This design was run with a modified .lib file in place of the original IHP SG13G2 PDK's. Gate delays, capacitances and power were changed (see the excerpt below), so these are not the results of the original IHP SG13G2. The PDK's .lef, .gds and wire RC files are unchanged.

`src/rtl/sum_acc_pkg.sv`:
```
// Shared types and helpers for the sum window accumulator.
// No logic: the state enum, a constant-evaluable clog2, and a parameter legality check.
// Used at elaboration time by the top module.
package sum_acc_pkg;

    typedef enum logic {
        ACCUM = 1'b0,
        HOLD  = 1'b1
    } state_t;

    // Ceiling log2 for values >= 1, written as a bounded loop so it folds to a constant.
    function automatic int clog2(input int value);
        int r;
        r = 0;
        for (int i = 0; i < 31; i++) begin
            if ((1 << i) < value) begin
                r = i + 1;
            end
        end
        return r;
    endfunction

    // A legal set keeps the counter exactly as wide as the window index and the
    // accumulator wide enough that a full window of maximum samples cannot wrap.
    function automatic bit params_legal(input int data_w, input int count,
                                        input int cnt_w, input int acc_w);
        return (count >= 2) && (count <= 256) &&
               (cnt_w == clog2(count)) &&
               (acc_w >= data_w + cnt_w);
    endfunction

endpackage

```
`src/rtl/sum_window_accumulator_max.sv`:
```
// Running unsigned maximum of the samples accepted in the current window.
// Latency: peak is combinational on the current sample; run_max updates one cycle after a sample.
// Backpressure: none of its own; the parent only asserts sample_en on an accepted sample.
module window_max_tracker #(
    parameter int DATA_W = 8
) (
    input  logic              clk,
    input  logic              rst_n,
    input  logic              sample_en,
    input  logic [DATA_W-1:0] sample,
    input  logic              restart,
    input  logic              clear,
    output logic [DATA_W-1:0] peak
);

    logic [DATA_W-1:0] run_max;

    // Max of the window so far including the sample on the input this cycle.
    always_comb begin
        peak = (sample > run_max) ? sample : run_max;
    end

    // run_max restarts at window completion or on a flush, otherwise follows accepted samples.
    always_ff @(posedge clk) begin
        if (!rst_n) begin
            run_max <= '0;
        end else if (clear || restart) begin
            run_max <= '0;
        end else if (sample_en) begin
            run_max <= peak;
        end
    end

endmodule

```
`src/rtl/sum_window_accumulator.sv`:
```
// Accumulates COUNT sum samples per window and presents total and peak until taken.
// Latency: out_valid rises the cycle after the last sample of a window is accepted.
// Backpressure: in_ready drops while a result is held, stalling upstream until out_ready.
module sum_window_accumulator
    import sum_acc_pkg::*;
#(
    parameter int DATA_W = 8,
    parameter int COUNT  = 4,
    parameter int CNT_W  = 2,
    parameter int ACC_W  = 10
) (
    input  logic              clk,
    input  logic              rst_n,
    input  logic              in_valid,
    input  logic [DATA_W-1:0] in_data,
    output logic              in_ready,
    input  logic              clear,
    output logic              out_valid,
    input  logic              out_ready,
    output logic [ACC_W-1:0]  out_sum,
    output logic [DATA_W-1:0] out_max
);

    if (!params_legal(DATA_W, COUNT, CNT_W, ACC_W)) begin : g_param_check
        $error("sum_window_accumulator: illegal DATA_W/COUNT/CNT_W/ACC_W combination");
    end

    localparam logic [CNT_W-1:0] LAST_IDX = CNT_W'(COUNT - 1);

    state_t            state;
    state_t            state_next;
    logic [ACC_W-1:0]  acc;
    logic [CNT_W-1:0]  cnt;
    logic [DATA_W-1:0] peak;
    logic              take;
    logic              last;

    // A flush wins over a sample presented in the same cycle.
    assign take = in_valid && in_ready && !clear;
    assign last = take && (cnt == LAST_IDX);

    // State register.
    always_ff @(posedge clk) begin
        if (!rst_n) begin
            state <= ACCUM;
        end else begin
            state <= state_next;
        end
    end

    // Next state: window completion enters HOLD; handshake or flush leaves it.
    always_comb begin
        state_next = state;
        case (state)
            ACCUM: begin
                if (last) begin
                    state_next = HOLD;
                end
            end
            HOLD: begin
                if (clear || out_ready) begin
                    state_next = ACCUM;
                end
            end
            default: state_next = ACCUM;
        endcase
    end

    // Handshake outputs decode the state register only, so no path runs from in_valid or out_ready.
    always_comb begin
        in_ready  = (state == ACCUM);
        out_valid = (state == HOLD);
    end

    // Accumulator, sample counter and result registers; results keep their value across a flush.
    always_ff @(posedge clk) begin
        if (!rst_n) begin
            acc     <= '0;
            cnt     <= '0;
            out_sum <= '0;
            out_max <= '0;
        end else if (clear) begin
            acc <= '0;
            cnt <= '0;
        end else if (last) begin
            out_sum <= acc + ACC_W'(in_data);
            out_max <= peak;
            acc     <= '0;
            cnt     <= '0;
        end else if (take) begin
            acc <= acc + ACC_W'(in_data);
            cnt <= cnt + CNT_W'(1);
        end
    end

    window_max_tracker #(
        .DATA_W (DATA_W)
    ) u_max (
        .clk       (clk),
        .rst_n     (rst_n),
        .sample_en (take),
        .sample    (in_data),
        .restart   (last),
        .clear     (clear),
        .peak      (peak)
    );

endmodule
```
`config.mk`:
```
export PLATFORM = ihp-sg13g2
export DESIGN_NAME = sum_window_accumulator
export DESIGN_NICKNAME = d
export VERILOG_FILES = /design/src/rtl/sum_acc_pkg.sv /design/src/rtl/sum_window_accumulator_max.sv /design/src/rtl/sum_window_accumulator.sv
export SDC_FILE = /design/constraint.sdc
export NUM_CORES = 1
export LEC_CHECK = 0
export BUFFER_PORTS_ARGS = -buffer_cell sg13g2_buf_2
export CAP_MARGIN = 15
export CORE_UTILIZATION = 42
export CTS_BUF_LIST = sg13g2_buf_16
export DETAILED_ROUTE_END_ITERATION = 6
export LIB_FILES = /design/modified/sg13g2_stdcell_typ_1p20V_25C.lib
export PLACE_DENSITY = 0.63
export SYNTH_ARGS = -nofsm -noshare
export SYNTH_HDL_FRONTEND = slang
export SYNTH_SLANG_ARGS = --single-unit
```
`constraint.sdc`:
```
create_clock -name clk -period 1.1 [get_ports clk]
set_input_delay 0 -clock clk [delete_from_list [all_inputs] [get_ports clk]]
set_output_delay 0 -clock clk [all_outputs]
set_load 0.01 [all_outputs]
```
`ihp-sg13g2_excerpts/config.mk`:
```
# From ihp-sg13g2/config.mk (excerpt)
# The design's config.mk overrides what is set with ?=.
export DONT_USE_CELLS += \
sg13g2_lgcp_1 \
sg13g2_sighold \
sg13g2_slgcp_1 \
sg13g2_dfrbp_2
export IO_PLACER_V ?= Metal2
export IO_PLACER_H ?= Metal3
export MIN_ROUTING_LAYER    ?= Metal2
export MAX_ROUTING_LAYER    ?= Metal5
```
`ihp-sg13g2_excerpts/tech.lef`:
```
# From ihp-sg13g2/lef/sg13g2_tech.lef (excerpt)
LAYER Metal1
  TYPE ROUTING ;
  DIRECTION HORIZONTAL ;
  PITCH 0.42 ;
  WIDTH 0.16 ;
END Metal1
LAYER Metal2
  TYPE ROUTING ;
  DIRECTION VERTICAL ;
  PITCH 0.48 ;
  WIDTH 0.20 ;
END Metal2
LAYER Metal3
  TYPE ROUTING ;
  DIRECTION HORIZONTAL ;
  PITCH 0.42 ;
  WIDTH 0.20 ;
END Metal3
LAYER Metal4
  TYPE ROUTING ;
  DIRECTION VERTICAL ;
  PITCH 0.48 ;
  WIDTH 0.20 ;
END Metal4
LAYER Metal5
  TYPE ROUTING ;
  DIRECTION HORIZONTAL ;
  PITCH 0.42 ;
  WIDTH 0.20 ;
END Metal5
# From ihp-sg13g2/lef/sg13g2_stdcell.lef (excerpt)
SITE CoreSite
  CLASS CORE ;
  SIZE 0.48 BY 3.78 ;
END CoreSite
```
`ihp-sg13g2_excerpts/setRC.tcl`:
```
# From ihp-sg13g2/setRC.tcl (excerpt)
# kohm/um and pF/um, for estimates until the routed wires are extracted.
set_layer_rc -layer Metal2 -resistance 2.53519E-03 -capacitance 1.69121E-04
set_layer_rc -layer Metal3 -resistance 1.54329E-03 -capacitance 1.82832E-04
set_layer_rc -layer Metal4 -resistance 6.31424E-04 -capacitance 1.66454E-04
set_layer_rc -layer Metal5 -resistance 6.84051E-04 -capacitance 8.57431E-05
set_wire_rc -signal -resistance 2.07259E-03 -capacitance 1.73072E-04
set_wire_rc -clock -resistance 2.48603E-03 -capacitance 1.44812E-04
```
`ihp-sg13g2_excerpts/modified/cells.lib`:
```
/* Modified .lib (not the original IHP SG13G2 values) */
/* An excerpt, not the whole library; the values are the modified ones that the flow read. It holds,
   for a selection of cell families, the type with the most total area after synthesis (run 1). It
   also covers part of the worst setup path after layout (run 1). Some of that path's arcs have
   their delay table, with only the index points near the path's slews and loads. Of an arc's
   conditions, only those that set its delay on the path are kept. Further tables are examples, with
   their first few index points only. Other cells, attributes and tables are omitted. */
/* /design/modified/sg13g2_stdcell_typ_1p20V_25C.lib (modified) */
library (sg13g2_stdcell_typ_1p20V_25C) {
  delay_model : table_lookup;
  capacitive_load_unit (1,pf);
  leakage_power_unit : "1pW";
  time_unit : "1ns";
  voltage_unit : "1V";
  nom_voltage : 1.2;
  power_lut_template (POWER_7x7ds1) {
    variable_1 : input_transition_time;
    variable_2 : total_output_net_capacitance;
  }
  lu_table_template (TIMING_DELAY_7x7ds1) {
    variable_1 : input_net_transition;
    variable_2 : total_output_net_capacitance;
  }
  power_lut_template (passive_POWER_7x1ds1) {
    variable_1 : input_transition_time;
  }
  cell (sg13g2_a221oi_1) {
    area : 14.5152;
    cell_leakage_power : 322.026;
    pin (Y) {
      direction : "output";
      function : "!((A1*A2)+(B1*B2)+C1)";
      max_capacitance : 0.3;
      timing () {
        related_pin : "B2";
        timing_sense : negative_unate;
        timing_type : combinational;
        when : "(A1 * !A2 * B1 * !C1)";
        cell_rise (TIMING_DELAY_7x7ds1) {
          index_1 ("0.0186, 0.0966");
          index_2 ("0.001, 0.0234");
          values ( \
            "0.0858688, 0.24552", \
            "0.109014, 0.270072" \
          );
        }
      }
      timing () {
        related_pin : "C1";
        timing_sense : negative_unate;
        timing_type : combinational;
        when : "(!A1 * !A2 * B1 * !B2)";
        cell_rise (TIMING_DELAY_7x7ds1) {
          index_1 ("0.0186, 0.0966");
          index_2 ("0.001, 0.0234");
          values ( \
            "0.0486683, 0.182308", \
            "0.0713867, 0.208144" \
          );
        }
      }
      internal_power () {
        related_pin : "C1";
        rise_power (POWER_7x7ds1) {
          index_1 ("0.0186, 0.0966, 0.174");
          index_2 ("0.001, 0.0234, 0.039");
          values ( \
            "0.00656374, 0.00711407, 0.00711591", \
            "0.00631139, 0.00669316, 0.00675408", \
            "0.00654845, 0.00670188, 0.00664927" \
          );
        }
      }
    }
    pin (A1) {
      direction : "input";
      capacitance : 0.00361919;
    }
    pin (A2) {
      direction : "input";
      capacitance : 0.00366301;
    }
    pin (B1) {
      direction : "input";
      capacitance : 0.00356793;
    }
    pin (B2) {
      direction : "input";
      capacitance : 0.00368512;
    }
    pin (C1) {
      direction : "input";
      capacitance : 0.0034842;
    }
  }
  cell (sg13g2_and2_1) {
    area : 9.072;
    cell_leakage_power : 297.238;
    pin (X) {
      direction : "output";
      function : "(A*B)";
      max_capacitance : 0.3;
      timing () {
        related_pin : "A";
        timing_sense : positive_unate;
        timing_type : combinational;
        cell_rise (TIMING_DELAY_7x7ds1) {
          index_1 ("0.0186, 0.0966, 0.174");
          index_2 ("0.001, 0.0234");
          values ( \
            "0.0616567, 0.125626", \
            "0.0915931, 0.156468", \
            "0.111238, 0.176881" \
          );
        }
      }
    }
    pin (A) {
      direction : "input";
      capacitance : 0.00292394;
    }
    pin (B) {
      direction : "input";
      capacitance : 0.00291654;
    }
  }
  cell (sg13g2_buf_1) {
    area : 7.2576;
    cell_leakage_power : 182.023;
    pin (X) {
      direction : "output";
      function : "A";
      max_capacitance : 0.3;
    }
    pin (A) {
      direction : "input";
      capacitance : 0.00285187;
    }
  }
  cell (sg13g2_buf_2) {
    area : 9.072;
    pin (X) {
      direction : "output";
      function : "A";
      max_capacitance : 0.6;
      timing () {
        related_pin : "A";
        timing_sense : positive_unate;
        timing_type : combinational;
        cell_rise (TIMING_DELAY_7x7ds1) {
          index_1 ("0.0186, 0.0966, 0.174, 0.3294");
          index_2 ("0.001, 0.0468, 0.078");
          values ( \
            "0.0381264, 0.0858174, 0.115578", \
            "0.0635857, 0.112012, 0.141739", \
            "0.0800584, 0.129492, 0.159265", \
            "0.103899, 0.156208, 0.185496" \
          );
        }
      }
    }
    pin (A) {
      direction : "input";
      capacitance : 0.00330027;
    }
  }
  cell (sg13g2_dfrbpq_1) {
    area : 48.9888;
    cell_leakage_power : 867.877;
    pin (Q) {
      direction : "output";
      function : "IQ";
      max_capacitance : 0.3;
      timing () {
        related_pin : "CLK";
        timing_sense : non_unate;
        timing_type : rising_edge;
        cell_fall (TIMING_DELAY_7x7ds1) {
          index_1 ("0.0186, 0.0966, 0.174");
          index_2 ("0.001, 0.0234, 0.039, 0.0648");
          values ( \
            "0.0848568, 0.115015, 0.134052, 0.165472", \
            "0.105542, 0.135769, 0.154882, 0.186286", \
            "0.119447, 0.149659, 0.16875, 0.200144" \
          );
        }
      }
    }
    pin (CLK) {
      direction : "input";
      capacitance : 0.00376676;
      internal_power () {
        rise_power (passive_POWER_7x1ds1) {
          index_1 ("0.0186, 0.0966, 0.174");
          values ( \
            "0.019111, 0.0184427, 0.0184883" \
          );
        }
      }
    }
    pin (D) {
      direction : "input";
      capacitance : 0.00193068;
    }
    pin (RESET_B) {
      direction : "input";
      capacitance : 0.00691786;
    }
    ff (IQ,IQN) {
      clear : "RESET_B'";
      clocked_on : "CLK";
      next_state : "D";
    }
  }
  cell (sg13g2_inv_1) {
    area : 5.4432;
    cell_leakage_power : 146.167;
    pin (Y) {
      direction : "output";
      function : "!(A)";
      max_capacitance : 0.3;
      timing () {
        related_pin : "A";
        timing_sense : negative_unate;
        timing_type : combinational;
        cell_rise (TIMING_DELAY_7x7ds1) {
          index_1 ("0.0186, 0.0966, 0.174");
          index_2 ("0.001, 0.0234, 0.039");
          values ( \
            "0.0143953, 0.0594278, 0.0896959", \
            "0.0278834, 0.0891653, 0.120639", \
            "0.0346215, 0.112721, 0.147866" \
          );
        }
      }
    }
    pin (A) {
      direction : "input";
      capacitance : 0.0029248;
    }
  }
  cell (sg13g2_mux2_1) {
    area : 18.144;
    cell_leakage_power : 288.217;
    pin (X) {
      direction : "output";
      function : "(!S*A0)+(S*A1)";
      max_capacitance : 0.3;
      timing () {
        related_pin : "A0";
        timing_sense : positive_unate;
        timing_type : combinational;
        cell_rise (TIMING_DELAY_7x7ds1) {
          index_1 ("0.0186, 0.0966");
          index_2 ("0.001, 0.0234");
          values ( \
            "0.0637652, 0.120764", \
            "0.0924288, 0.149696" \
          );
        }
      }
    }
    pin (A0) {
      direction : "input";
      capacitance : 0.00311422;
    }
    pin (A1) {
      direction : "input";
      capacitance : 0.00323076;
    }
    pin (S) {
      direction : "input";
      capacitance : 0.00565635;
    }
  }
  cell (sg13g2_nand2_1) {
    area : 7.2576;
    cell_leakage_power : 158.429;
    pin (Y) {
      direction : "output";
      function : "!(A*B)";
      max_capacitance : 0.3;
      timing () {
        related_pin : "A";
        timing_sense : negative_unate;
        timing_type : combinational;
        cell_rise (TIMING_DELAY_7x7ds1) {
          index_1 ("0.0186, 0.0966");
          index_2 ("0.001, 0.0234");
          values ( \
            "0.0181744, 0.0694882", \
            "0.0349645, 0.10361" \
          );
        }
      }
    }
    pin (A) {
      direction : "input";
      capacitance : 0.00291479;
    }
    pin (B) {
      direction : "input";
      capacitance : 0.0030079;
    }
  }
  cell (sg13g2_nor2_1) {
    area : 7.2576;
    cell_leakage_power : 184.09;
    pin (Y) {
      direction : "output";
      function : "!(A+B)";
      max_capacitance : 0.3;
    }
    pin (A) {
      direction : "input";
      capacitance : 0.00334475;
    }
    pin (B) {
      direction : "input";
      capacitance : 0.00321097;
    }
  }
  cell (sg13g2_nor3_2) {
    area : 16.3296;
    pin (Y) {
      direction : "output";
      function : "!(A+B+C)";
      max_capacitance : 0.6;
      timing () {
        related_pin : "B";
        timing_sense : negative_unate;
        timing_type : combinational;
        cell_rise (TIMING_DELAY_7x7ds1) {
          index_1 ("0.0186, 0.0966");
          index_2 ("0.001, 0.0468, 0.078");
          values ( \
            "0.0504641, 0.210128, 0.317183", \
            "0.06961, 0.232821, 0.340298" \
          );
        }
      }
    }
    pin (A) {
      direction : "input";
      capacitance : 0.00633566;
    }
    pin (B) {
      direction : "input";
      capacitance : 0.00632698;
    }
    pin (C) {
      direction : "input";
      capacitance : 0.00612904;
    }
  }
  cell (sg13g2_o21ai_1) {
    area : 9.072;
    cell_leakage_power : 238.083;
    pin (Y) {
      direction : "output";
      function : "!((A1+A2)*B1)";
      max_capacitance : 0.3;
      timing () {
        related_pin : "A1";
        timing_sense : negative_unate;
        timing_type : combinational;
        cell_fall (TIMING_DELAY_7x7ds1) {
          index_1 ("0.0186, 0.0966");
          index_2 ("0.001, 0.0234, 0.039");
          values ( \
            "0.0259519, 0.079175, 0.115414", \
            "0.0409988, 0.0988708, 0.135372" \
          );
        }
      }
      internal_power () {
        related_pin : "B1";
        rise_power (POWER_7x7ds1) {
          index_1 ("0.0186, 0.0966");
          index_2 ("0.001, 0.0234");
          values ( \
            "0.00269278, 0.00350936", \
            "0.00244892, 0.00313407" \
          );
        }
      }
    }
    pin (A1) {
      direction : "input";
      capacitance : 0.00333783;
    }
    pin (A2) {
      direction : "input";
      capacitance : 0.00330719;
    }
    pin (B1) {
      direction : "input";
      capacitance : 0.00317753;
    }
  }
  cell (sg13g2_or2_1) {
    area : 9.072;
    pin (X) {
      direction : "output";
      function : "(A+B)";
      max_capacitance : 0.3;
      timing () {
        related_pin : "A";
        timing_sense : positive_unate;
        timing_type : combinational;
        cell_fall (TIMING_DELAY_7x7ds1) {
          index_1 ("0.0186, 0.0966, 0.174");
          index_2 ("0.001, 0.0234");
          values ( \
            "0.0890192, 0.151081", \
            "0.117204, 0.180056", \
            "0.136891, 0.201358" \
          );
        }
      }
    }
    pin (A) {
      direction : "input";
      capacitance : 0.00308594;
    }
    pin (B) {
      direction : "input";
      capacitance : 0.0028714;
    }
  }
  cell (sg13g2_or4_1) {
    area : 14.5152;
    cell_leakage_power : 174.994;
    pin (X) {
      direction : "output";
      function : "(A+B+C+D)";
      max_capacitance : 0.3;
    }
    pin (A) {
      direction : "input";
      capacitance : 0.00323481;
    }
    pin (B) {
      direction : "input";
      capacitance : 0.00312144;
    }
    pin (C) {
      direction : "input";
      capacitance : 0.00308049;
    }
    pin (D) {
      direction : "input";
      capacitance : 0.00297786;
    }
  }
  cell (sg13g2_tiehi) {
    area : 7.2576;
    cell_leakage_power : 110.906;
    pin (L_HI) {
      direction : "output";
      function : "1";
    }
  }
  cell (sg13g2_xnor2_1) {
    area : 14.5152;
    cell_leakage_power : 389.534;
    pin (Y) {
      direction : "output";
      function : "!(A^B)";
      max_capacitance : 0.3;
      timing () {
        related_pin : "A";
        timing_sense : non_unate;
        timing_type : combinational;
        cell_rise (TIMING_DELAY_7x7ds1) {
          index_1 ("0.0186, 0.0966, 0.174");
          index_2 ("0.001, 0.0234, 0.039");
          values ( \
            "0.0505884, 0.173366, 0.257003", \
            "0.0762022, 0.203282, 0.287257", \
            "0.0921139, 0.229121, 0.313822" \
          );
        }
      }
    }
    pin (A) {
      direction : "input";
      capacitance : 0.00567801;
    }
    pin (B) {
      direction : "input";
      capacitance : 0.00513919;
    }
  }
}
```
Results with the modified .lib:
# Use of the excerpt's cells after synthesis (run 1)
# synth_cell_usage
cell_type,count,total_area_um2
dfrbpq_1,39,1910.6
o21ai_1,32,290.3
a221oi_1,15,217.7
nor2_1,29,210.5
nand2_1,28,203.2
xnor2_1,12,174.2
mux2_1,8,145.2
inv_1,24,130.6
and2_1,11,99.8
buf_1,11,79.8
or4_1,4,58.1
nor3_2,2,32.7
or2_1,3,27.2
tiehi,1,7.3
other types (17),89,912.3
total,308,4499.3

# Cell delays on the worst setup path of the routed design (run 1)
# Extracted parasitics: loads include the wires, and delays are computed at the effective capacitance, not at the whole load.
# layout_launch
path_kind,flip-flop to flip-flop
launch_clock_arrival_ns,0.1107
# layout_arcs
cell_type,pins,edges,wire_delay_in_ns,input_transition_ns,output_load_pF,arc_delay_ns
dfrbpq_1,CLK->Q,rise->fall,0.0000,0.0148,0.0300,0.1218
or2_1,A->X,fall->fall,0.0003,0.0535,0.0040,0.1100
a221oi_1,B2->Y,fall->rise,0.0000,0.0294,0.0048,0.1158
buf_2,A->X,rise->rise,0.0000,0.1013,0.0116,0.0757
buf_1,A->X,rise->rise,0.0001,0.0254,0.0220,0.0775
nor2_1,A->Y,rise->fall,0.0001,0.0657,0.0166,0.0664
nor3_2,B->Y,fall->rise,0.0002,0.0679,0.0094,0.0921
buf_1,A->X,rise->rise,0.0001,0.0782,0.0233,0.0957
o21ai_1,A1->Y,rise->fall,0.0002,0.0691,0.0042,0.0437
a21o_1,A2->X,fall->fall,0.0000,0.0271,0.0052,0.0928
a221oi_1,C1->Y,fall->rise,0.0000,0.0264,0.0041,0.0697
# layout_path_end
t_arrival_ns,1.0733
t_required_ns,1.1350
path_slack_ns,0.0618

Results with the modified .lib:
==> implementation parameters, run 1 <==
Parameter                              Value

Clocking
  Number of H-tree branching levels    3
  Clock latency on the worst-skew pair    approximately 110 ps
  Clock tree from TritonCTS    done
  Num Clock Sinks    39
  Root buf cell    sg13g2_buf_16
  Clock transition at path regs    around 20 ps
  Buffer depth of the longest clock path    2
  CTS buffer count    9
  Number of hold buffers added after cts    0

Detailed routing
  TritonRoute pass-1 iters    4
  Top routing layer used    Metal4
  Number of remaining DRC errors    0
  Vias per cell    around 5.8
  ANT nets after route    0
  First-iteration detailed-routing DRC count    110
  Routed wl Metal3    roughly 4000 um
  Final wirelength    8660 um
  Detailed-routed wire length on Metal4    between 200 and 250 um
  Per-cell routed wire length    21.5 um
  WL Metal2    around 4400 um
  Number of vias after detailed routing    2,328

Floorplan
  Effective utilization at floorplan    a little over two fifths
  I/O pin count    33
  Width of the die    between 100 and 150 um
  Core Region    10,500 um2
  Die height    ~140 um
  Std-Cell Rows    27
  Die Footprint    around 19,000 um2
  TAP cells    0

Logic synthesis
  Most used DFF post-synth    sg13g2_dfrbpq_1
  Proportion of netlist area held by the largest area contributor    a little over two fifths
  Fraction of the yosys area taken by sequential cells    between 40 and 50%
  Distinct cells, synth    31
  Mean instance size in the synthesized netlist    14.6 um2
  Netlist Area Pre-Place    4500 um2
  Post-Syn Instances    slightly above 300
  Largest area contributor in the netlist    sg13g2_dfrbpq_1
  Yosys Warn Count    1
  Largest cells by area after synthesis    sg13g2_dfrbpq_1 42%, sg13g2_o21ai_1 6.5%, sg13g2_a221oi_1 4.8%
  FF+latch count, synth    39

Job
  Number of maximum-capacitance violations    0

Worst setup path
  Required time of the critical path    1140 ps
  Max FO, Critical Path    6
  Register-to-Register Path Depth    10
  Critical path start-end classification    register to register
  Register-to-register path setup slack    around 62 ps
  Worst setup path start    acc[1]$_SDFFE_PP0P_
  Endpoint of the most critical setup path    acc[7]$_SDFFE_PP0P_
  Startpoint kind of the worst setup timing path    register
  Worst reg2reg path startpoint    acc[1]$_SDFFE_PP0P_
  FF-to-FF End    acc[7]$_SDFFE_PP0P_
  Arrival time worst endpoint    ~1100 ps
  Kind of end point of the critical path    register

Layout
  Area of the multi-input gates    2360 um2
  Sequential cell area    around 1900 um2
  Antenna cell count    0
  Final #Nets    about 420
  Area added between synthesis and finish    24.3%
  Fraction of final layout cells with drive strength greater than 1    approximately 13%
  Total of fill cells in the finished design    616

Global routing
  Number of global-route vias before repair    between 2k and 2.5k
  Wire length of the first global-routing pass    ~14,000 um
  Number of antenna violations at the first check in global routing    0
  Maximum number of pins on one net before global-route repair    9
  GRT Overall Usage    roughly 6.4%
  Sum of overflow across all layers after global routing    0

Place
  Final estimated routing congestion in global placement    ~0.53
  Half-perimeter wire length of the detailed placement result    around 6800 um
  Port Buffers    32

Min path
  Worst Hold Depth    3
  Path type of the worst min-delay path    primary input to register

Status
  Result of the run    complete, no violations

Timing
  Max-slew headroom at the worst pin    89.0%
  Worst Clk Skew    around 4.1 ps
  Final period demand of the worst path    between 1000 and 1500 ps
  Max-fanout violation count    0
  Transition at the pin with the smallest max-transition slack    between 200 and 300 ps
  Minimum hold slack    57.3 ps
  Max Fclk    0.963 GHz
  Unrepaired setup endpoints after global routing    false
  Total negative slack    0 ps
  Hold Vio Cnt, Final    0
  Share of the cycle needed by the critical path after routing    a little over nine tenths
  Final setup vio count    0
  Final Slew Violations    0

Power
  Static Leak    between 600 and 700 nW
  Max rail drop VDD    approximately 8.5 mV
  Power density over the cells    approximately 1000 nW/um2
-- worst min-delay path by stage --
| stage | slack, ps | end | start |
|---|---|---|---|
| after floorplan | 90 | u_max.run_max[0]$_SDFFE_PP0P_ | in_data[0] |
| after global placement | 140 | out_max[4] | out_max[4]$_SDFFE_PN0P_ |
| after detailed placement | 140 | out_max[2] | out_max[2]$_SDFFE_PN0P_ |
| after CTS | 50 | u_max.run_max[0]$_SDFFE_PP0P_ | in_data[0] |
| after global routing | 60 | out_valid$_SDFF_PN0_ | out_ready |
| final | 60 | out_valid$_SDFF_PN0_ | out_ready |
-- through the flow --
stage                     area (um2)  utilization (%)  worst slack, ps  total power [W]  cells
after floorplan                 4780                -             64.8          0.00368    346
after global placement          5150             48.9             57.7          0.00377    390
after detailed placement        5150             48.9             49.0          0.00377    390
after CTS                       5560             52.8             42.2          0.00560    400
after global routing            5590             53.1             7.83          0.00570    403
final                           5590             53.1             61.8          0.00557    403
-- final cells by class --
| type | count | area share [%] |
|---|---|---|
| clock buffer | 9 | 7.30 |
| timing repair buffer | 59 | 8.86 |
| multi-input combinational | 232 | 42.2 |
| sequential | 39 | 34.2 |
| inverter | 24 | 2.34 |
| tie | 39 | 5.06 |
| clock inverter | 1 | 0.0973 |
-- critical path: stages (launching register included) --
cell             delay (ps)
sg13g2_dfrbpq_1         120
sg13g2_or2_1            110
sg13g2_a221oi_1         120
sg13g2_buf_2             80
sg13g2_buf_1             80
sg13g2_nor2_1            70
sg13g2_nor3_2            90
sg13g2_buf_1            100
sg13g2_o21ai_1           40
sg13g2_a21o_1            90
sg13g2_a221oi_1          70
-- where the power goes --
group          internal, W  switching [W]
logic             0.000148       0.000202
clock network      0.00124       0.000568
registers          0.00339      0.0000173
total              0.00479       0.000787
-- synthesized netlist by cell type, drive strengths merged, types with 2 or more instances --
cell type	number
inv	24
xor2	3
a21oi	17
nand2	28
or2	3
dfrbpq	39
and2	11
buf	12
nor4	3
xnor2	12
nand3b	2
nor3	15
a22oi	10
nor2b	8
a21o	6
a221oi	15
nand4	4
o21ai	32
nand3	10
or4	4
nor2	29
mux2	8
nand2b	9
-- kinds of logic after synthesis --
logic type,count (synthesis),synth area share (%)
AND/OR/NAND/NOR,129,25.4
other,1,0.161
XOR/XNOR,15,4.84
buffers and inverters,36,5.00
AO/OA/AOI/OAI,80,18.9
flip-flops,39,42.5
multiplexers,8,3.23
-- flip-flops by register name (all words and copies together) (netlist names) --
name	cells
out_sum	10
cnt	2
out_valid	1
out_max	8
acc	10
u_max.run_max	8
-- routing by layer --
metal / global-route usage (%) / vias up
Metal1: - / 1268
Metal4: 0 / 0
Metal5: 0 / -
Metal3: 10.4 / 40
Metal2: 15.8 / 1020
-- what timing repair did --
| item | 4_1_cts | 5_1_grt |
|---|---|---|
| resized for setup | 0 | 1 |
| endpoints found under the setup margin | 0 | 12 |
| setup buffers | 0 | 3 |
-- cell usage in the layout (no fill, tap or decap), drive strengths merged --
master / instances
and2: 11
nor2b: 8
a221oi: 15
nor3: 15
and3: 1
nand2: 28
mux2: 8
or4: 4
tiehi: 39
nand3b: 2
nand4: 4
nand3: 10
a21oi: 17
a22oi: 10
inv: 25
and4: 1
nor4: 3
or2: 3
a21o: 6
buf: 68
dfrbpq: 39
xnor2: 12
nor2: 29
nand2b: 9
o21ai: 32
or3: 1
xor2: 3
(Power assumes the default switching activity.)
==> inputs of run 2 (changes only) <==
--- a/config.mk
+++ b/config.mk
@@ -12,6 +12,7 @@
 export DETAILED_ROUTE_END_ITERATION = 6
 export LIB_FILES = /design/modified/sg13g2_stdcell_typ_1p20V_25C.lib
 export PLACE_DENSITY = 0.63
+export REMOVE_ABC_BUFFERS = 1
 export SYNTH_ARGS = -nofsm -noshare
 export SYNTH_HDL_FRONTEND = slang
 export SYNTH_SLANG_ARGS = --single-unit
Results with the modified .lib:
==> run 2 against run 1 <==
  * Maximum frequency is 1.5% higher
  * Cell area increased by 0.26%
  * Wire length increased by 4.6%
  * Clock skew fell by 0.64 ps
  * Global-route usage is 0.40 points higher
  * Via count grew 2.9%
  * Cell count is 0.25% higher
  * Largest power group unchanged
  * Total power about the same
  * Non-clock buffer count rose by 1
  * Worst hold slack improved by 4.0 ps
  * Core utilization up 0.14 points
  * Highest routed layer unchanged
==> implementation parameters, run 2 (synthesis gave the netlist of run 1 again) <==
Parameter                              Value

Layout
  Antenna cell count    0
  Fraction of final layout cells with drive strength greater than 1    about an eighth
  Sequential cell area    between 1500 and 2000 um2
  Total of fill cells in the finished design    around 630
  Share of the core filled with cells    53.2%
  Commonest cells after routing, fill and taps aside    39 x sg13g2_dfrbpq_1, 39 x sg13g2_tiehi, 36 x sg13g2_buf_2, 32 x sg13g2_o21ai_1, 29 x sg13g2_nor2_1
  Regs by FF count    acc x10, out_sum x10
  Area added between synthesis and finish    24.6%
  Area of the multi-input gates    2370 um2
  Final #Nets    between 400 and 500

Detailed routing
  Per-cell routed wire length    around 22 um
  First-iteration detailed-routing DRC count    ~180
  Number of remaining DRC errors    0
  Number of vias after detailed routing    ~2.4k
  Vias per cell    5.93
  Final wirelength    approximately 9000 um
  ANT nets after route    0
  TritonRoute pass-1 iters    4

Worst setup path
  Sum of buffers and inverters on the critical path    0
  Required time of the critical path    ~1100 ps
  Largest stage delay on the critical path    160 ps
  Critical path start-end classification    register to register
  Crit path max-delay cell type    sg13g2_a221oi_1
  Critical-path cell list    or2_1 > a221oi_1 > or2_1 > nand3b_1 > a21oi_2 > nor3_1 > a221oi_1
  Cell type group with the largest total delay on the critical path    simple AND/OR/NAND/NOR gates
  Arrival time worst endpoint    1060 ps
  Kind of end point of the critical path    register
  Max FO, Critical Path    6
  Startpoint kind of the worst setup timing path    register

Place
  Port Buffers    32
  Half-perimeter wire length of the detailed placement result    7240 um
  Final estimated routing congestion in global placement    about 0.5

Power
  Max rail drop VDD    around 13 mV
  Total power    0.00557 W
  Power density over the cells    993 nW/um2
  Static Leak    627 nW

Timing
  Max Fclk    0.978 GHz
  Hold Vio Cnt, Final    0
  Total negative slack    0 ps
  Share of the cycle needed by the critical path after routing    slightly above 90%
  Max-slew headroom at the worst pin    ~90%
  Final period demand of the worst path    between 1000 and 1500 ps
  Final setup vio count    0
  Final Slew Violations    0
  Max-fanout violation count    0
  Transition at the pin with the smallest max-transition slack    approximately 300 ps
  Worst Clk Skew    3.43 ps

Status
  Result of the run    complete, no violations

Min path
  Path type of the worst min-delay path    primary input to register

Floorplan
  Core Region    10,500 um2
  TAP cells    0
  I/O pin count    33
  Die Footprint    approximately 19,000 um2
  Die height    ~140 um
  Effective utilization at floorplan    a little over two fifths
  Width of the die    approximately 140 um
  Std-Cell Rows    27

Global routing
  Number of global-route vias before repair    2,475
  Sum of overflow across all layers after global routing    0
  GRT Overall Usage    ~6.8%
  Maximum number of pins on one net before global-route repair    9
  Wire length of the first global-routing pass    between 10,000 and 15,000 um
  Number of antenna violations at the first check in global routing    0

Clocking
  Clock latency on the worst-skew pair    roughly 110 ps
  Root buf cell    sg13g2_buf_16
  Clock tree from TritonCTS    done
  Number of H-tree branching levels    3
  Number of hold buffers added after cts    0
  Num Clock Sinks    39
  CTS buffer count    9
  Buffer depth of the longest clock path    2
  Clock transition at path regs    about 20 ps

Job
  Number of maximum-capacitance violations    0
[run 2: cell count changes in the layout (fill, tap and decap cells not counted)]
cell / previous run / this run
sg13g2_nor4_1: 3 / 2
sg13g2_and2_1: 10 / 11
sg13g2_buf_2: 37 / 36
sg13g2_and2_2: 1 / 0
sg13g2_buf_1: 22 / 24
sg13g2_nor4_2: 0 / 1
[run 2: final timing paths]
path | endpoint | start | slack, ps | depth (start not counted)
max | acc[8]$_SDFFE_PP0P_ | acc[1]$_SDFFE_PP0P_ | 80 | 7
min reg2reg | out_max[5]$_SDFFE_PN0P_ | out_max[5]$_SDFFE_PN0P_ | 160 | 2
min | out_valid$_SDFF_PN0_ | out_ready | 60 | 3
max reg2reg | acc[8]$_SDFFE_PP0P_ | acc[1]$_SDFFE_PP0P_ | 80 | 7
[run 2: power by group]
group,internal [W],switching [W],total [W]
Sequential,0.00339,0.0000198,0.00341
Combinational,0.000147,0.000203,0.000350
Clock,0.00124,0.000560,0.00180
[run 2: stage by stage]
| stage | std cells | worst slack [ps] | hold slack, ps | instance area [um2] |
|---|---|---|---|---|
| floorplan | 334 | 22.3 | 78.5 | 4680 |
| global placement | 392 | 62.9 | 141 | 5160 |
| detailed placement | 392 | 34.2 | 141 | 5160 |
| CTS | 402 | 44.1 | 49.3 | 5580 |
| global route | 404 | -4.68 | 58.1 | 5610 |
| finish | 404 | 77.5 | 61.3 | 5610 |
[run 2: final cells by class]
cell class                 instances  share of cell area [%]
timing repair buffer              60                    8.93
multi-input combinational        232                    42.2
tie                               39                    5.05
inverter                          24                    2.33
sequential                        39                    34.1
clock inverter                     1                  0.0971
clock buffer                       9                    7.28
[run 2: timing repair]
action / in CTS / in global routing
setup endpoints to repair: 0 / 5
setup buffers: 0 / 2
resized for setup: 0 / 3
[run 2: per-layer routing]
layer	up-vias	global-route usage, %	wire length [um]
Metal3	62	10.7	4110
Metal5	-	0	0
Metal4	0	0	456
Metal2	1062	17.2	4490
Metal1	1271	-	-
[run 2: worst min-delay path: cells and delay by family]
family                 cells  cell delay [ps]
and+or+nand+nor            2              110
buffers and inverters      1               40
==> inputs of run 3 (changes only) <==
--- a/config.mk
+++ b/config.mk
@@ -6,13 +6,12 @@
 export NUM_CORES = 1
 export LEC_CHECK = 0
 export BUFFER_PORTS_ARGS = -buffer_cell sg13g2_buf_2
-export CAP_MARGIN = 15
 export CORE_UTILIZATION = 42
-export CTS_BUF_LIST = sg13g2_buf_16
 export DETAILED_ROUTE_END_ITERATION = 6
 export LIB_FILES = /design/modified/sg13g2_stdcell_typ_1p20V_25C.lib
 export PLACE_DENSITY = 0.63
 export REMOVE_ABC_BUFFERS = 1
+export SETUP_SLACK_MARGIN = 0.15
 export SYNTH_ARGS = -nofsm -noshare
 export SYNTH_HDL_FRONTEND = slang
 export SYNTH_SLANG_ARGS = --single-unit
Results with the modified .lib:
==> run 3 against run 2 <==
  * Count of clock-buffer cells in the layout grew 1
  * Core utilization shrank 0.069 points
  * Flip-flop and latch count is the same
  * Sequential share of layout area grew 0.14 points
  * Non-clock buffer count grew 22
  * Sequential power is essentially flat
  * First-iteration DRC count shrank 7.1%
  * Combinational power grew 12%
  * Largest power group unchanged
==> implementation parameters, run 3 (synthesis gave the netlist of run 1 again) <==
Parameter                              Value

Global routing
  GRT Overall Usage    under 10%
  Maximum number of pins on one net before global-route repair    9
  Grt peak-use layer    Metal2
  Number of global-route vias before repair    2,517
  Grt Metal3 use    a little over a tenth
  Global routing Metal4 resource utilization    0%
  Number of antenna violations at the first check in global routing    0
  Sum of overflow across all layers after global routing    0
  Wire length of the first global-routing pass    about 15,000 um
  GR Metal2 Demand/Resource    roughly 18%

Worst setup path
  Startpoint kind of the worst setup timing path    register
  FF-to-FF End    acc[5]$_SDFFE_PP0P_
  Critical path start-end classification    register to register
  Kind of end point of the critical path    register
  Register-to-Register Path Depth    10
  Required time of the critical path    1180 ps
  Arrival time worst endpoint    1050 ps
  Max FO, Critical Path    5
  Register-to-register path setup slack    between 100 and 150 ps
  Worst reg2reg path startpoint    acc[1]$_SDFFE_PP0P_

Layout
  Antenna cell count    0
  Final #Nets    440
  Total of fill cells in the finished design    roughly 640
  Most common cell after layout, fill and taps aside    sg13g2_buf_2
  Fraction of final layout cells with drive strength greater than 1    between 15 and 20%
  Commonest cells after routing, fill and taps aside    40 x sg13g2_buf_2, 39 x sg13g2_tiehi, 39 x sg13g2_buf_1, 36 x sg13g2_dfrbpq_1, 32 x sg13g2_o21ai_1
  Cell area after layout    around 5600 um2
  Area added between synthesis and finish    24.4%
  Regs by FF count    acc x10, out_sum x10
  Post-route insts no fill    426

Floorplan
  Effective utilization at floorplan    42.7%
  Core Region    about 11,000 um2
  Die height    about 140 um
  Std-Cell Rows    27
  Die Footprint    about 19,000 um2
  TAP cells    0
  I/O pin count    33
  Width of the die    139 um

Status
  Result of the run    complete, no violations

Job
  Number of maximum-capacitance violations    0

Clocking
  Root buf cell    sg13g2_buf_4
  Clock latency on the worst-skew pair    150 ps
  CTS buffer count    9
  Buffer depth of the longest clock path    2
  Num Clock Sinks    39
  Clock transition at path regs    30 ps
  Clock tree from TritonCTS    done
  Number of H-tree branching levels    3

Timing
  Transition at the pin with the smallest max-transition slack    approximately 200 ps
  Hold Vio Cnt, Final    0
  Total negative slack    0 ps
  Final worst-path setup slack    127 ps
  Unrepaired setup endpoints after global routing    true
  Final period demand of the worst path    973 ps
  Final Slew Violations    0
  Max-slew headroom at the worst pin    roughly 92%
  Final setup vio count    0
  Max-fanout violation count    0
  Max Fclk    1.03 GHz
  Share of the cycle needed by the critical path after routing    88.4%
  Worst Clk Skew    just under 3 ps

Place
  Port Buffers    32
  Half-perimeter wire length of the detailed placement result    about 7200 um
  Placed cell count    approximately 390
  Instance area at placement    5160 um2
  Minimum setup slack after placement    34.2 ps
  Final estimated routing congestion in global placement    0.496

Power
  Static Leak    slightly above 600 nW
  Power density over the cells    approximately 800 nW/um2
  Max rail drop VDD    6.34 mV

Detailed routing
  Per-cell routed wire length    around 22 um
  Final wirelength    approximately 9300 um
  TritonRoute pass-1 iters    4
  ANT nets after route    0
  Number of remaining DRC errors    0
  First-iteration detailed-routing DRC count    170
  Vias per cell    around 5.8
  Number of vias after detailed routing    between 2k and 2.5k

Min path
  Path type of the worst min-delay path    primary input to register
  End of the worst hold path    out_valid$_SDFF_PN0_
  Hold path start    out_ready
  Worst Hold Depth    3
[run 3: cell count changes in the layout (fill, tap and decap cells not counted), sizes merged]
cell  change
buf      +23
inv       -1
[run 3: how the worst max path moves through the flow]
| stage | from | end | cells after the start | slack (ps) |
|---|---|---|---|---|
| 2_1_floorplan | out_valid$_SDFF_PN0_ | out_sum[6]$_SDFFE_PN0P_ | 5 | 20 |
| 3_3_place_gp | acc[1]$_SDFFE_PP0P_ | acc[7]$_SDFFE_PP0P_ | 9 | 60 |
| 3_5_place_dp | acc[1]$_SDFFE_PP0P_ | acc[7]$_SDFFE_PP0P_ | 9 | 30 |
| 4_1_cts | acc[1]$_SDFFE_PP0P_ | out_sum[5]$_SDFFE_PN0P_ | 8 | 130 |
| 5_1_grt | u_max.run_max[1]$_SDFFE_PP0P_ | u_max.run_max[1]$_SDFFE_PP0P_ | 8 | 40 |
| 6_report | acc[1]$_SDFFE_PP0P_ | acc[5]$_SDFFE_PP0P_ | 10 | 130 |
[run 3: power breakdown]
part	switching [W]	internal (W)
Sequential	0.0000190	0.00338
Combinational	0.000220	0.000173
Clock	0.000382	0.000333
Total	0.000621	0.00389
[run 3: per-stage QoR]
stage | hold WS [ps] | total power (W) | utilization [%]
floorplan | 78.5 | 0.00366 | -
global placement | 141 | 0.00377 | 49.0
detailed placement | 141 | 0.00377 | 49.0
CTS | 9.59 | 0.00450 | 51.6
global route | 8.02 | 0.00462 | 53.2
finish | 15.0 | 0.00451 | 53.2
[run 3: final cells by class]
cell class | count | area (um2) | area share, %
Multi-Input combinational cell | 232 | 2420 | 43.2
Sequential cell | 39 | 1920 | 34.2
Timing Repair Buffer | 82 | 713 | 12.7
Tie cell | 39 | 283 | 5.06
Clock buffer | 10 | 140 | 2.50
Inverter | 24 | 131 | 2.33
[run 3: metal layers]
layer	wire length, um	part of all wire [%]	vias up
Metal1	-	-	1314
Metal2	4940	53	1083
Metal3	4160	45	54
Metal4	242	2.6	0
Metal5	0	0	-
[run 3: worst max-delay path, stage by stage (launching register included)]
cell,delay (ps)
sg13g2_dfrbpq_2,110
sg13g2_or2_1,100
sg13g2_a221oi_1,150
sg13g2_buf_2,110
sg13g2_nor2_2,40
sg13g2_buf_4,50
sg13g2_o21ai_1,20
sg13g2_nand4_1,90
sg13g2_buf_2,70
sg13g2_buf_1,40
sg13g2_a221oi_1,100
[run 3: timing repair]
item,4_1_cts,5_1_grt
cloned,0,0
resized for setup,7,14
hold endpoints to repair,0,0
setup endpoints to repair,23,29
hold buffers,0,0
setup buffers,13,11
pin swaps,21,26
